$ cat config.mk
export PLATFORM = asap7
export DESIGN_NAME = uart_tx_flat
export DESIGN_NICKNAME = d
export VERILOG_FILES = /design/src/rtl/uart_pkg.sv /design/src/rtl/uart_tx_if.sv /design/src/rtl/uart_tx_fifo.sv /design/src/rtl/uart_tx.sv /design/src/flat_wrapper.sv
export SDC_FILE = /design/constraint.sdc
export NUM_CORES = 1
export LEC_CHECK = 0
export CAP_MARGIN = 0
export CORE_MARGIN = 1
export CORE_UTILIZATION = 57
export CORNER = TC
export CTS_CLUSTER_SIZE = 24
export DETAILED_ROUTE_END_ITERATION = 8
export DONT_BUFFER_PORTS = 1
export PLACE_DENSITY = 0.88
export SETUP_SLACK_MARGIN = 2.0
export SLEW_MARGIN = 15
export SYNTH_ARGS = -nofsm -noshare
export SYNTH_HDL_FRONTEND = slang
export SYNTH_SLANG_ARGS = --single-unit
export TNS_END_PERCENT = 1
$ cat constraint.sdc
# times in ps, capacitances in fF
create_clock -name clk -period 255 [get_ports clk]
set_clock_uncertainty 5 [all_clocks]
set_input_delay 76.5 -clock clk [delete_from_list [all_inputs] [get_ports clk]]
set_output_delay 76.5 -clock clk [all_outputs]
set_load 2 [all_outputs]
$ cat src/rtl/uart_pkg.sv
`default_nettype none
// ============================================================================
// Module   : uart_pkg
// Purpose  : Shared definitions for the UART transmitter: data width, default
//            bit period and the transmit FSM state encoding.
// Config   : UART_TX_PARITY_EN adds the PARITY state to the encoding.
// Revision : 1.0  initial release
// ============================================================================
package uart_pkg;

  localparam int UART_DATA_BITS           = 8;
  localparam int UART_CLK_PER_BIT_DEFAULT = 434;

  typedef enum logic [2:0] {
    IDLE   = 3'd0,
    START  = 3'd1,
    DATA   = 3'd2,
    STOP   = 3'd3
`ifdef UART_TX_PARITY_EN
    ,
    PARITY = 3'd4
`endif
  } uart_state_e;

endpackage
`default_nettype wire

$ cat src/rtl/uart_tx_if.sv
`default_nettype none
// ============================================================================
// Module   : uart_tx_if
// Purpose  : Valid/ready write channel into the UART transmitter.
// Signals  : tx_data  - byte to send
//            tx_valid - write request
//            tx_ready - transmitter can accept a byte (FIFO not full)
// Modports : master (byte producer), slave (uart_tx)
// Revision : 1.0  initial release
// ============================================================================
interface uart_tx_if;

  logic [uart_pkg::UART_DATA_BITS-1:0] tx_data;
  logic                                tx_valid;
  logic                                tx_ready;

  modport master (
    output tx_data,
    output tx_valid,
    input  tx_ready
  );

  modport slave (
    input  tx_data,
    input  tx_valid,
    output tx_ready
  );

endinterface
`default_nettype wire

$ cat src/rtl/uart_tx_fifo.sv
`default_nettype none
// ============================================================================
// Module   : uart_tx_fifo
// Purpose  : Small synchronous FIFO buffering bytes ahead of the serialiser.
//            Full/empty come from the registered occupancy, so a push while
//            full is dropped even if a pop happens on the same edge.
// Ports    : clk, rst_n        - clock, asynchronous active-low reset
//            push, wdata       - write request and data
//            pop, rdata        - read request, head-of-queue data (show-ahead)
//            full, empty       - occupancy flags
//            count             - occupancy 0..DEPTH
// Revision : 1.0  initial release
// ============================================================================
module uart_tx_fifo #(
  parameter int DEPTH = 4,
  parameter int WIDTH = 8
) (
  input  logic                           clk,
  input  logic                           rst_n,
  input  logic                           push,
  input  logic [WIDTH-1:0]               wdata,
  input  logic                           pop,
  output logic [WIDTH-1:0]               rdata,
  output logic                           full,
  output logic                           empty,
  output logic [$clog2(DEPTH+1)-1:0]     count
);

  localparam int c_aw = $clog2(DEPTH);
  localparam int c_cw = $clog2(DEPTH + 1);

  if (DEPTH < 2 || (DEPTH & (DEPTH - 1)) != 0) begin : g_chk_depth
    $error("uart_tx_fifo: DEPTH must be a power of two and >= 2");
  end

  logic [WIDTH-1:0] r_mem [DEPTH];
  logic [c_aw-1:0]  r_wr_ptr;
  logic [c_aw-1:0]  r_rd_ptr;
  logic [c_cw-1:0]  r_count;
  logic             w_push;
  logic             w_pop;

  assign full  = (r_count == c_cw'(DEPTH));
  assign empty = (r_count == '0);
  assign count = r_count;
  assign rdata = r_mem[r_rd_ptr];

  assign w_push = push && !full;
  assign w_pop  = pop && !empty;

  // Storage needs no reset: the pointers define which entries are valid.
  always_ff @(posedge clk) begin
    if (w_push) begin
      r_mem[r_wr_ptr] <= wdata;
    end
  end

  // Pointers are exactly log2(DEPTH) bits wide, so they wrap by overflow.
  always_ff @(posedge clk or negedge rst_n) begin
    if (!rst_n) begin
      r_wr_ptr <= '0;
      r_rd_ptr <= '0;
      r_count  <= '0;
    end else begin
      if (w_push) begin
        r_wr_ptr <= r_wr_ptr + 1'b1;
      end
      if (w_pop) begin
        r_rd_ptr <= r_rd_ptr + 1'b1;
      end
      case ({w_push, w_pop})
        2'b10:   r_count <= r_count + 1'b1;
        2'b01:   r_count <= r_count - 1'b1;
        default: r_count <= r_count;
      endcase
    end
  end

endmodule
`default_nettype wire

$ cat src/rtl/uart_tx.sv
`default_nettype none
// ============================================================================
// Module   : uart_tx
// Purpose  : Buffered UART transmitter. Bytes enter a FIFO over a valid/ready
//            channel and are sent as start, 8 data bits LSB first, optional
//            even parity, and one stop bit. Frames queued back to back leave
//            the line with no idle cycles between them.
// Config   : UART_TX_PARITY_EN - when defined, an even parity bit follows the
//            data bits (11-bit frame); otherwise frames are 10 bits.
// Ports    : clk         - clock, rising edge
//            rst_n       - asynchronous active-low reset
//            bus         - uart_tx_if.slave (tx_data, tx_valid, tx_ready)
//            tx_serial   - registered serial line, idle high
//            tx_busy     - a frame is on the line
//            tx_done     - one-cycle pulse after the last stop-bit cycle
//            fifo_count  - FIFO occupancy
// Revision : 1.0  initial release
// ============================================================================
module uart_tx
  import uart_pkg::*;
#(
  parameter int CLK_PER_BIT = UART_CLK_PER_BIT_DEFAULT,
  parameter int FIFO_DEPTH  = 4
) (
  input  logic                              clk,
  input  logic                              rst_n,
  uart_tx_if.slave                          bus,
  output logic                              tx_serial,
  output logic                              tx_busy,
  output logic                              tx_done,
  output logic [$clog2(FIFO_DEPTH+1)-1:0]   fifo_count
);

  localparam int                c_cnt_w    = $clog2(CLK_PER_BIT);
  localparam logic [c_cnt_w-1:0] c_cnt_last = c_cnt_w'(CLK_PER_BIT - 1);
  localparam logic [2:0]        c_bit_last = 3'(UART_DATA_BITS - 1);

  if (CLK_PER_BIT < 2) begin : g_chk_clk_per_bit
    $error("uart_tx: CLK_PER_BIT must be >= 2");
  end

  uart_state_e                 r_state,   w_state_nxt;
  logic [c_cnt_w-1:0]          r_cnt,     w_cnt_nxt;
  logic [2:0]                  r_bit_idx, w_bit_idx_nxt;
  logic [UART_DATA_BITS-1:0]   r_shift,   w_shift_nxt;
  logic                        r_serial,  w_serial_nxt;
  logic                        r_done,    w_done_nxt;
`ifdef UART_TX_PARITY_EN
  logic                        r_parity,  w_parity_nxt;
`endif

  logic                        w_pop;
  logic                        w_bit_end;
  logic                        w_fifo_full;
  logic                        w_fifo_empty;
  logic [UART_DATA_BITS-1:0]   w_fifo_rdata;

  uart_tx_fifo #(
    .DEPTH (FIFO_DEPTH),
    .WIDTH (UART_DATA_BITS)
  ) u_fifo (
    .clk   (clk),
    .rst_n (rst_n),
    .push  (bus.tx_valid),
    .wdata (bus.tx_data),
    .pop   (w_pop),
    .rdata (w_fifo_rdata),
    .full  (w_fifo_full),
    .empty (w_fifo_empty),
    .count (fifo_count)
  );

  assign bus.tx_ready = !w_fifo_full;
  assign tx_serial    = r_serial;
  assign tx_busy      = (r_state != IDLE);
  assign tx_done      = r_done;

  assign w_bit_end    = (r_cnt == c_cnt_last);

  always_ff @(posedge clk or negedge rst_n) begin
    if (!rst_n) begin
      r_state   <= IDLE;
      r_cnt     <= '0;
      r_bit_idx <= '0;
      r_shift   <= '0;
      r_serial  <= 1'b1;
      r_done    <= 1'b0;
`ifdef UART_TX_PARITY_EN
      r_parity  <= 1'b0;
`endif
    end else begin
      r_state   <= w_state_nxt;
      r_cnt     <= w_cnt_nxt;
      r_bit_idx <= w_bit_idx_nxt;
      r_shift   <= w_shift_nxt;
      r_serial  <= w_serial_nxt;
      r_done    <= w_done_nxt;
`ifdef UART_TX_PARITY_EN
      r_parity  <= w_parity_nxt;
`endif
    end
  end

  // r_serial holds the level for the bit being timed by r_cnt, so every
  // bit transition sets the next level on the same edge the state changes.
  always_comb begin
    w_state_nxt   = r_state;
    w_cnt_nxt     = r_cnt;
    w_bit_idx_nxt = r_bit_idx;
    w_shift_nxt   = r_shift;
    w_serial_nxt  = r_serial;
    w_done_nxt    = 1'b0;
    w_pop         = 1'b0;
`ifdef UART_TX_PARITY_EN
    w_parity_nxt  = r_parity;
`endif

    case (r_state)
      IDLE: begin
        w_serial_nxt = 1'b1;
        w_cnt_nxt    = '0;
        w_pop        = !w_fifo_empty;
      end

      START: begin
        if (w_bit_end) begin
          w_cnt_nxt     = '0;
          w_bit_idx_nxt = '0;
          w_serial_nxt  = r_shift[0];
          w_state_nxt   = DATA;
        end else begin
          w_cnt_nxt = r_cnt + 1'b1;
        end
      end

      DATA: begin
        if (w_bit_end) begin
          w_cnt_nxt = '0;
          if (r_bit_idx == c_bit_last) begin
`ifdef UART_TX_PARITY_EN
            w_serial_nxt = r_parity;
            w_state_nxt  = PARITY;
`else
            w_serial_nxt = 1'b1;
            w_state_nxt  = STOP;
`endif
          end else begin
            // Shift so the next bit to send is always at position 0.
            w_bit_idx_nxt = r_bit_idx + 1'b1;
            w_shift_nxt   = r_shift >> 1;
            w_serial_nxt  = r_shift[1];
          end
        end else begin
          w_cnt_nxt = r_cnt + 1'b1;
        end
      end

`ifdef UART_TX_PARITY_EN
      PARITY: begin
        if (w_bit_end) begin
          w_cnt_nxt    = '0;
          w_serial_nxt = 1'b1;
          w_state_nxt  = STOP;
        end else begin
          w_cnt_nxt = r_cnt + 1'b1;
        end
      end
`endif

      STOP: begin
        if (w_bit_end) begin
          w_cnt_nxt    = '0;
          w_done_nxt   = 1'b1;
          w_serial_nxt = 1'b1;
          w_state_nxt  = IDLE;
          // Chaining straight into the next start bit avoids an idle gap.
          w_pop        = !w_fifo_empty;
        end else begin
          w_cnt_nxt = r_cnt + 1'b1;
        end
      end

      default: begin
        w_state_nxt  = IDLE;
        w_serial_nxt = 1'b1;
        w_cnt_nxt    = '0;
      end
    endcase

    // Frame launch is shared by IDLE and the end of STOP: the popped byte is
    // captured here so later tx_data changes cannot reach the frame.
    if (w_pop) begin
      w_state_nxt  = START;
      w_shift_nxt  = w_fifo_rdata;
      w_serial_nxt = 1'b0;
      w_cnt_nxt    = '0;
`ifdef UART_TX_PARITY_EN
      w_parity_nxt = ^w_fifo_rdata;
`endif
    end
  end

endmodule
`default_nettype wire

$ cat src/flat_wrapper.sv
// flat-port wrapper written by rule: the top's interface ports become plain ports
module uart_tx_flat import uart_pkg::*;
#(
  parameter int CLK_PER_BIT = UART_CLK_PER_BIT_DEFAULT,
  parameter int FIFO_DEPTH  = 4
)
  (clk, rst_n, tx_serial, tx_busy, tx_done, fifo_count, bus_tx_data, bus_tx_valid, bus_tx_ready);
  uart_tx_if bus_i ();
  input  logic clk;
  input  logic rst_n;
  output logic tx_serial;
  output logic tx_busy;
  output logic tx_done;
  output logic [$clog2(FIFO_DEPTH+1)-1:0] fifo_count;
  input wire logic [$bits(bus_i.tx_data)-1:0] bus_tx_data;
  input wire logic [$bits(bus_i.tx_valid)-1:0] bus_tx_valid;
  output wire logic [$bits(bus_i.tx_ready)-1:0] bus_tx_ready;
  assign bus_i.tx_data = bus_tx_data;
  assign bus_i.tx_valid = bus_tx_valid;
  assign bus_tx_ready = bus_i.tx_ready;
  uart_tx #(.CLK_PER_BIT(CLK_PER_BIT), .FIFO_DEPTH(FIFO_DEPTH)) u_core (.clk(clk), .rst_n(rst_n), .bus(bus_i), .tx_serial(tx_serial), .tx_busy(tx_busy), .tx_done(tx_done), .fifo_count(fifo_count));
endmodule
==> metrics.cfg, run 1 <==
[cells_and_area]
post-route-util_pct = 71.91
syn2layout_area_growth_pct = 20.69
finalNonFillerCells = 472
diodes = 0
drive_above_1_share_pct = 33.33
design_area_um2 = 55.36
finalNetCount = 414

[yosys]
ys_warn_count = 1
syn_inst = 332
synth_top_area_cell = DFFASRHQNx1
ys_seq_area_share_pct = 45.96
avgSynthCellArea_um2 = 0.1382
synth_area_um2 = 45.87
synthFlopType = DFFHQNx1
async_flop_share_pct = 49.21
synth_area_leaders = DFFASRHQNx1 (26%), DFFHQNx1 (20%), AO21x1 (8.6%)
ys_ff_latch = 63
synth_cell_type_count = 32
synth_top_area_share_pct = 25.62

[power_and_ir_drop]
ir_drop_v = 0.006683
p_per_area_nw_per_um2 = 28620
leakagePower_uw = 0.04531

[critical_path]
rr_worst_depth = 9
r2r_slack_ps = -38
required_ps = 174
cp-start-kind = register
worstSetupEndpointType = output pin
r2r-end = u_core.u_fifo.r_mem[1][3]
r2r_start = u_core.u_fifo.count[0]
arrival_ps = 212
criticalPathCategory = reg -> out
critPathMaxFanout = 2

[clock_network]
clock_sinks = 63
clk_pin_slew_ps = 37
clockBufferDepth = 2
cts_tree = built
numCtsBuffers = 9
cts-root-buf = BUFx2
cts.htree.levels = 3
clk_latency_ps = 64

[routing]
ant_nets = 0
drt-pass1-iter-count = 6
wl_m2_um = 273
drt_iter0_markers = 90
m4_wirelength_um = 88
drc = 0
m3_length_um = 463
vias = 3245
vias_per_cell = 6.875
wl_um = 846
post_drt_wl_per_cell_um = 1.792

[place]
io_buffer_count = 0
gp_congestion = 0.5523
dpl_worst_slack_ps = -26.30
dp_cells = 450
place_area_um2 = 51.67
dp_hpwl_um = 587.3

[run]
cap_violations = 0

[min_path]
whs_endpoint = u_core.u_fifo.r_mem[0][7]
min_path_type = in -> reg
worstHoldStart = bus_tx_data[7]
min_path_cells = 1

[sta]
fmax_mhz = 3407
timing.final.ws_setup_ps = -38.55
relSlewSlack_pct = 57.05
setup_viol = 56
maxSlewViolCount = 0
tightest_slew_ps = 137.4
hold_viol = 0
grt_setup_unrepaired = true
fin_crit_ps = 293.5
period_share_pct = 115.1

[global_routing]
track_usage_pct = 8.863
grt_pass1_wl_um = 1387
grt_start_max_net_pins = 32
grt-ovfl-total = 0
grt_pass1_vias = 2974

[floorplan]
core-area_um2 = 76.98
die_w_um = 10.97
start_util_pct = 59.58
dieArea_um2 = 120.3
io_pins = 18
die_height_um = 10.97
rows = 32

[run_status]
status = complete, but fails checks
violations = negative setup slack

-- worst max-delay path by stage --
stage,depth (start not counted),to,slack [ps],startpoint
after global placement,6,u_core.r_shift[4],-20,u_core.r_state[1]
after CTS,4,bus_tx_ready,-38,u_core.u_fifo.count[1]
after floorplan,6,u_core.r_bit_idx[2],-35,u_core.r_cnt[2]
final,4,bus_tx_ready,-39,u_core.u_fifo.count[0]
after detailed placement,6,u_core.u_fifo.count[1],-26,u_core.r_cnt[2]
after global routing,4,bus_tx_ready,-48,u_core.u_fifo.count[0]
-- synthesized netlist by cell type (8+ instances only) --
master / instances
DFFHQNx1: 32
OA211x2: 16
OAI21x1: 11
NAND2x1: 19
AND2x2: 10
OR2x2: 10
DFFASRHQNx1: 31
INVx1: 31
OR4x1: 13
BUFx2: 16
OR3x1: 8
OA21x2: 11
NOR2x1: 26
AND3x1: 12
AO21x1: 45
-- timing repair --
| item | CTS | global route |
|---|---|---|
| endpoints found under the setup margin | 59 | 62 |
| hold buffers | 1 | 0 |
| pin swaps | 24 | 8 |
| endpoints found under the hold margin | 31 | 0 |
| gates resized for setup | 16 | 5 |
| setup buffers | 4 | 1 |
-- worst max-delay path, cell delays in order, from the launching register on --
cell         delay [ps]
DFFASRHQNx1          69
BUFx3                27
NAND2x2              13
BUFx3                18
OR2x2                21
-- placed cells by master (no fill, tap or decap), types with 13 or more instances in the layout --
master / count
BUFx3: 38
DFFHQNx1: 32
NAND2x1: 18
OR4x1: 13
TIEHIx1: 31
DFFASRHQNx1: 31
AO21x1: 45
NOR2x1: 26
INVx1: 28
OA211x2: 16
-- stage by stage --
stage          hold WS, ps  total power, µW  TNS [ps]
6_report             5.613             1585     -1431
5_1_grt            0.02699             1629     -1788
4_1_cts              4.338             1571    -736.9
3_5_place_dp         47.73             1245    -327.0
3_3_place_gp         47.85             1230    -270.9
2_1_floorplan        44.83             1120    -849.3
-- final cells by class --
| class | count | area (µm²) |
|---|---|---|
| Clock buffer | 14 | 2.377 |
| Clock inverter | 2 | 0.2041 |
| Fill cell | 334 | 21.62 |
| Inverter | 32 | 1.560 |
| Multi-Input combinational cell | 216 | 21.91 |
| Sequential cell | 63 | 21.08 |
| Tap cell | 64 | 1.866 |
| Tie cell | 31 | 1.356 |
| Timing Repair Buffer | 50 | 5.001 |
-- registers in the layout (all words and copies together) (netlist names), 2 cells and up --
register / count
u_core.r_bit_idx: 3
u_core.u_fifo.r_wr_ptr: 2
u_core.r_state: 2
u_core.u_fifo.count: 3
u_core.r_shift: 8
u_core.u_fifo.r_mem: 32
u_core.r_cnt: 9
u_core.u_fifo.r_rd_ptr: 2
-- cell families after synthesis --
family	after synthesis	synth area share, %
AO/OA/AOI/OAI	92	20.38
XOR/XNOR	8	2.797
buffers and inverters	52	6.643
flip-flops	63	45.96
other	1	0.09536
AND/OR/NAND/NOR	116	24.13
-- power by group --
group | switching [µW] | leakage (µW) | internal (µW)
combinational | 327 | 0.0292 | 381
sequential | 83.7 | 0.0125 | 486
clock | 118 | 0.00363 | 189
-- metal layers --
layer / part of all wire (%) / vias to the layer above / global-route usage, %
M7: 0 / - / 0
M6: 0 / 0 / 0
M5: 2.5 / 0 / 2.263
M4: 10 / 24 / 2.379
M3: 55 / 207 / 19.41
M2: 32 / 1769 / 18.80
M1: - / 1245 / -
(Power assumes the default switching activity.)
==> inputs of run 2 (changes only) <==
--- a/config.mk
+++ b/config.mk
@@ -13,7 +13,7 @@
 export DETAILED_ROUTE_END_ITERATION = 8
 export DONT_BUFFER_PORTS = 1
 export PLACE_DENSITY = 0.88
-export SETUP_SLACK_MARGIN = 2.0
+export SETUP_SLACK_MARGIN = 50.0
 export SLEW_MARGIN = 15
 export SYNTH_ARGS = -nofsm -noshare
 export SYNTH_HDL_FRONTEND = slang
==> metrics.cfg, run 2 (synthesized netlist as in run 1, its figures left out) <==
[run]
cap_violations = 0  ; unchanged

[min_path]
worstHoldStart = bus_tx_data[7]  ; unchanged
min_path_type = in -> reg  ; unchanged

[global_routing]
use_m3_pct = 19.41  ; unchanged
grt_start_max_net_pins = 32  ; unchanged
track_usage_pct = 8.874  ; was 8.863%
grt-ovfl-total = 0  ; unchanged
grt_pass1_wl_um = 1389  ; was 1387 µm
grt_pass1_vias = 2976  ; was 2974
globalRoutem4Util_pct = 2.379  ; unchanged
m2_usage_pct = 18.86  ; was 18.80%
top_usage_layer = M3  ; unchanged

[cells_and_area]
post-route-util_pct = 72.14  ; was 71.91%
fillerInstances = 334  ; unchanged
syn2layout_area_growth_pct = 21.07  ; was 20.69%
final_common_cell = AO21x1  ; unchanged
diodes = 0  ; unchanged
multiInputGateArea_um2 = 21.97  ; was 21.91 µm²
design_area_um2 = 55.54  ; was 55.36 µm²
largest_reg_flops = 32  ; unchanged
top_regs = u_core.u_fifo.r_mem: 32 flops, u_core.r_cnt: 9 flops, u_core.r_shift: 8 flops  ; unchanged
top_register = u_core.u_fifo.r_mem  ; unchanged
drive_above_1_share_pct = 33.82  ; was 33.33%
finalNetCount = 414  ; unchanged
seq_area_um2 = 21.08  ; unchanged
final_cell_mix = AO21x1 (45), BUFx3 (36), DFFHQNx1 (32), DFFASRHQNx1 (31), TIEHIx1 (31)  ; was AO21x1 (45), BUFx3 (38), DFFHQNx1 (32), DFFASRHQNx1 (31), TIEHIx1 (31)

[power_and_ir_drop]
p_int_uw = 1061  ; was 1056 µW
p_per_area_nw_per_um2 = 28670  ; was 28620 nW/µm²
clkPwrFrac_pct = 19.3  ; was 19.4%
p_total_uw = 1592  ; was 1585 µW
leakagePower_uw = 0.04567  ; was 0.04531 µW
switching_share_pct = 33.32  ; was 33.37%
seq_power_share_pct = 35.9  ; was 36.0%
power.switching_uw = 530.5  ; was 528.8 µW
ir_drop_v = 0.006695  ; was 0.006683 V
comb_power_share_pct = 44.9  ; was 44.6%

[routing]
vias = 3208  ; was 3245
drt-pass1-iter-count = 4  ; was 6
drc = 0  ; unchanged
ant_nets = 0  ; unchanged
post_drt_wl_per_cell_um = 1.790  ; was 1.792 µm
wl_um = 845  ; was 846 µm
vias_per_cell = 6.797  ; was 6.875
drt_iter0_markers = 110  ; was 90

[floorplan]
die_w_um = 10.97  ; unchanged
dieArea_um2 = 120.3  ; unchanged
core-area_um2 = 76.98  ; unchanged
rows = 32  ; unchanged
io_pins = 18  ; unchanged
die_height_um = 10.97  ; unchanged
start_util_pct = 59.58  ; unchanged

[critical_path]
criticalPathCategory = reg -> out  ; unchanged
cp_top_family = flip-flops  ; unchanged
startpoint = u_core.u_fifo.count[0]  ; unchanged
arrival_ps = 211  ; was 212 ps
r2r_start = u_core.u_fifo.count[0]  ; unchanged
critPathSlowestCell = DFFASRHQNx1  ; unchanged
cpPeakStageDelay_ps = 69  ; about the same
worstSetupEndpointType = output pin  ; unchanged
cp-start-kind = register  ; unchanged
required_ps = 174  ; about the same
crit_buf_inv = 2  ; unchanged
crit_chain = BUFx3, NAND2x2, BUFx3, OR2x2  ; unchanged
cp_common_cell = BUFx3  ; unchanged
critPathMaxFanout = 2  ; unchanged

[clock_network]
clk_latency_ps = 64  ; about the same
clk_pin_slew_ps = 37  ; about the same
cts_tree = built  ; unchanged
cts.htree.levels = 3  ; unchanged
clockBufferDepth = 2  ; unchanged
cts-root-buf = BUFx2  ; unchanged
clock_sinks = 63  ; unchanged
numCtsBuffers = 9  ; unchanged

[run_status]
status = complete, but fails checks  ; unchanged
violations = negative setup slack  ; unchanged

[sta]
maxSlewViolCount = 0  ; unchanged
fmax_mhz = 3417  ; was 3407 MHz
hold_viol = 0  ; unchanged
period_share_pct = 114.8  ; was 115.1%
tightest_slew_ps = 137.2  ; was 137.4 ps
timing.final.ws_setup_ps = -37.64  ; was -38.55 ps
relSlewSlack_pct = 57.13  ; was 57.05%
grt_setup_unrepaired = true  ; unchanged
fin_crit_ps = 292.6  ; was 293.5 ps
setup_viol = 56  ; unchanged

[place]
io_buffer_count = 0  ; unchanged
dp_hpwl_um = 587.3  ; unchanged
gp_congestion = 0.5523  ; unchanged
place_area_um2 = 51.67  ; unchanged

## run 2: changes by cell type in the layout (fill, tap and decap cells not counted)
cell	delta
BUFx6f	+1
AND2x4	+1
AND2x2	-1
BUFx4f	+1
BUFx3	-2
INVx2	+2
INVx1	-2
## run 2: worst paths after layout
kind	endpoint	slack (ps)	cells after the start
worst max-delay path	bus_tx_ready	-38	4
worst max register to register	u_core.u_fifo.r_mem[1][3]	-37	9
min in group asynchronous	u_core.r_bit_idx[1]	26	1
worst min register to register	u_core.u_fifo.r_mem[3][5]	59	2
worst min-delay path	u_core.u_fifo.r_mem[0][7]	6	1
max in group asynchronous	u_core.tx_serial	154	1
## run 2: what timing repair did
item | CTS | global route
endpoints found under the hold margin | 31 | 0
setup buffers | 4 | 1
pin swaps | 27 | 14
setup endpoints to repair | 69 | 68
gates resized for setup | 21 | 6
hold buffers | 1 | 0
## run 2: layer usage
| layer | vias up | part of all wire, % | wire [µm] |
|---|---|---|---|
| M1 | 1245 | - | - |
| M2 | 1728 | 32 | 272 |
| M3 | 214 | 55 | 463 |
| M4 | 21 | 11 | 89 |
| M5 | 0 | 2.2 | 19 |
| M6 | 0 | 0 | 0 |
| M7 | - | 0 | 0 |
## run 2: layout make-up
type | count | share of cell area, %
Multi-Input combinational cell | 216 | 39.56
Sequential cell | 63 | 37.96
Timing Repair Buffer | 50 | 9.163
Clock buffer | 14 | 4.279
Tap cell | 64 | 3.360
Inverter | 32 | 2.862
Tie cell | 31 | 2.442
Clock inverter | 2 | 0.3676
## run 2: power by group through the flow
stage | Sequential, µW | Combinational [µW] | Clock [µW]
final | 571 | 714 | 307
after global routing | 579 | 742 | 316
after global placement | 578 | 652 | 0
after detailed placement | 581 | 664 | 0
after CTS | 571 | 699 | 307
after floorplan | 584 | 536 | 0
## run 2: stage by stage
| stage | setup slack [ps] | TNS [ps] | cells | hold slack (ps) |
|---|---|---|---|---|
| after CTS | -37.83 | -736.8 | 471 | 4.338 |
| final | -37.64 | -1389 | 472 | 5.675 |
| after floorplan | -34.96 | -849.3 | 362 | 44.83 |
| after global routing | -48.09 | -1790 | 472 | 0.02699 |
| after global placement | -19.63 | -270.9 | 450 | 47.85 |
| after detailed placement | -26.30 | -327.0 | 450 | 47.73 |
==> inputs of run 3 (changes only) <==
--- a/config.mk
+++ b/config.mk
@@ -6,13 +6,15 @@
 export NUM_CORES = 1
 export LEC_CHECK = 0
 export CAP_MARGIN = 0
+export CELL_PAD_IN_SITES_DETAIL_PLACEMENT = 1
+export CELL_PAD_IN_SITES_GLOBAL_PLACEMENT = 1
 export CORE_MARGIN = 1
-export CORE_UTILIZATION = 57
+export CORE_UTILIZATION = 46
 export CORNER = TC
 export CTS_CLUSTER_SIZE = 24
 export DETAILED_ROUTE_END_ITERATION = 8
 export DONT_BUFFER_PORTS = 1
-export PLACE_DENSITY = 0.88
+export PLACE_DENSITY = 0.87
 export SETUP_SLACK_MARGIN = 50.0
 export SLEW_MARGIN = 15
 export SYNTH_ARGS = -nofsm -noshare
==> metrics.cfg, run 3 (synthesized netlist as in run 1, its figures left out) <==
[run_status]
status = complete, but fails checks  ; unchanged
violations = negative setup slack  ; unchanged

[sta]
hold_viol = 0  ; unchanged
setup_viol = 53  ; was 56
fmax_mhz = 3401  ; was 3417 MHz
tns_ps = -928.7  ; was -1389 ps
relSlewSlack_pct = 55.70  ; was 57.13%
timing.final.ws_setup_ps = -39.03  ; was -37.64 ps
period_share_pct = 115.3  ; was 114.8%
maxSlewViolCount = 0  ; unchanged
grt_setup_unrepaired = true  ; unchanged
whs_ps = 6.562  ; was 5.675 ps
tightest_slew_ps = 141.8  ; was 137.2 ps
fin_crit_ps = 294.0  ; was 292.6 ps

[routing]
ant_nets = 0  ; unchanged
drt_iter0_markers = 56  ; was 110
m4_wirelength_um = 55  ; was 89 µm
wl_m2_um = 345  ; was 272 µm
vias_per_cell = 6.532  ; was 6.797
m3_length_um = 538  ; was 463 µm
post_drt_wl_per_cell_um = 1.953  ; was 1.790 µm
wl_um = 959  ; was 845 µm
vias = 3207  ; was 3208
drc = 0  ; unchanged
drt-pass1-iter-count = 3  ; was 4

[min_path]
min_path_type = in -> reg  ; unchanged

[place]
dp_hpwl_um = 681.2  ; was 587.3 µm
gp_congestion = 0.5576  ; was 0.5523
dpl_worst_slack_ps = -24.94  ; was -26.30 ps
dp_cells = 471  ; was 450
io_buffer_count = 0  ; unchanged

[critical_path]
critPathMaxFanout = 2  ; unchanged
crit_buf_inv = 2  ; unchanged
criticalPathCategory = reg -> out  ; unchanged
cp-start-kind = register  ; unchanged
r2r_slack_ps = -34  ; was -37 ps
cpPeakStageDelay_ps = 68  ; was 69 ps
required_ps = 174  ; about the same
cp_common_cell = BUFx3  ; unchanged
cp_top_family = flip-flops  ; unchanged
worstSetupEndpointType = output pin  ; unchanged
crit_chain = BUFx3, NAND2x2, BUFx3, OR2x2  ; unchanged
critPathSlowestCell = DFFASRHQNx1  ; unchanged
arrival_ps = 213  ; was 211 ps

[power_and_ir_drop]
ir_drop_v = 0.006044  ; was 0.006695 V
leakagePower_uw = 0.04788  ; was 0.04567 µW
p_per_area_nw_per_um2 = 27690  ; was 28670 nW/µm²
p_total_uw = 1587  ; was 1592 µW

[cells_and_area]
top_register = u_core.u_fifo.r_mem  ; unchanged
diodes = 0  ; unchanged
drive_above_1_share_pct = 38.19  ; was 33.82%
final_common_cell = BUFx3  ; was AO21x1
syn2layout_area_growth_pct = 24.92  ; was 21.07%
largest_reg_flops = 32  ; unchanged
finalNonFillerCells = 491  ; was 472
top_regs = u_core.u_fifo.r_mem: 32 flops, u_core.r_cnt: 9 flops, u_core.r_shift: 8 flops  ; unchanged
final_cell_mix = BUFx3 (47), AO21x1 (45), DFFHQNx1 (32), DFFASRHQNx1 (31), TIEHIx1 (31)  ; was AO21x1 (45), BUFx3 (36), DFFHQNx1 (32), DFFASRHQNx1 (31), TIEHIx1 (31)
finalNetCount = 425  ; was 414
fillerInstances = 672  ; was 334

[clock_network]
clockBufferDepth = 2  ; unchanged
clk_latency_ps = 65  ; was 64 ps
cts.htree.levels = 3  ; unchanged
cts-root-buf = BUFx2  ; unchanged
cts_tree = built  ; unchanged
numCtsBuffers = 9  ; unchanged
clk_pin_slew_ps = 37  ; about the same
clock_sinks = 63  ; unchanged

[global_routing]
track_usage_pct = 8.293  ; was 8.874%
top_usage_layer = M3  ; unchanged
grt_start_max_net_pins = 32  ; unchanged
grt_pass1_wl_um = 1566  ; was 1389 µm
use_m3_pct = 19.15  ; was 19.41%
grt-ovfl-total = 0  ; unchanged
grt_pass1_vias = 3313  ; was 2976
globalRoutem4Util_pct = 2.036  ; was 2.379%
m2_usage_pct = 16.39  ; was 18.86%

[floorplan]
die_height_um = 11.99  ; was 10.97 µm
start_util_pct = 47.49  ; was 59.58%
rows = 36  ; was 32
dieArea_um2 = 143.6  ; was 120.3 µm²
die_w_um = 11.99  ; was 10.97 µm
core-area_um2 = 96.58  ; was 76.98 µm²
io_pins = 18  ; unchanged

[run]
cap_violations = 0  ; unchanged

run 3: path summary, 6_finish.rpt:
| path | startpoint | end | depth (start not counted) |
|---|---|---|---|
| hold / removal | bus_tx_data[1] | u_core.u_fifo.r_mem[0][1] | 1 |
| max in group asynchronous | rst_n | u_core.tx_serial | 1 |
| min in group asynchronous | rst_n | u_core.r_cnt[8] | 1 |
| hold reg to reg | u_core.u_fifo.r_mem[3][0] | u_core.u_fifo.r_mem[3][0] | 2 |
| setup reg to reg | u_core.r_state[1] | u_core.r_shift[6] | 6 |
| setup / recovery | u_core.u_fifo.count[1] | bus_tx_ready | 4 |
run 3: final cells by class:
cell class              instances  area, µm²  share of cell area (%)
clock buffers                  13      1.808                   3.155
clock inverters                 3     0.2187                  0.3817
inverters                      32      1.545                   2.697
multi-input cells             216      22.88                   39.92
flip-flops and latches         63      21.08                   36.79
well taps                      72      2.100                   3.664
tie cells                      31      1.356                   2.366
repair buffers                 61      6.313                   11.02
run 3: routing by layer:
layer / share of wire (%) / vias to the layer above
M7: 0 / -
M3: 56 / 111
M2: 36 / 1810
M4: 5.7 / 19
M1: - / 1267
M5: 2.0 / 0
M6: 0 / 0
run 3: metrics by stage:
stage               area, µm²  utilization, %
floorplan               47.18               -
global placement        53.10           54.98
detailed placement      53.10           54.98
CTS                     57.21           59.24
global route            57.30           59.33
finish                  57.30           59.33
run 3: what timing repair did:
item,4_1_cts,5_1_grt
resized for setup,38,0
setup buffers,2,1
pin swaps,45,14
hold endpoints to repair,31,0
endpoints found under the setup margin,68,68
hold buffers,1,0
run 3: worst reg2reg max path, delay by kind of cell (launching register included):
family | cells | stage delay [ps]
buffers and inverters | 1 | 25
flip-flops | 1 | 68
AO/OA/AOI/OAI | 3 | 114
AND/OR/NAND/NOR | 2 | 74
run 3: power breakdown:
part	switching [µW]	internal (µW)
Clock	113	138
Sequential	97.5	486
Combinational	339	412
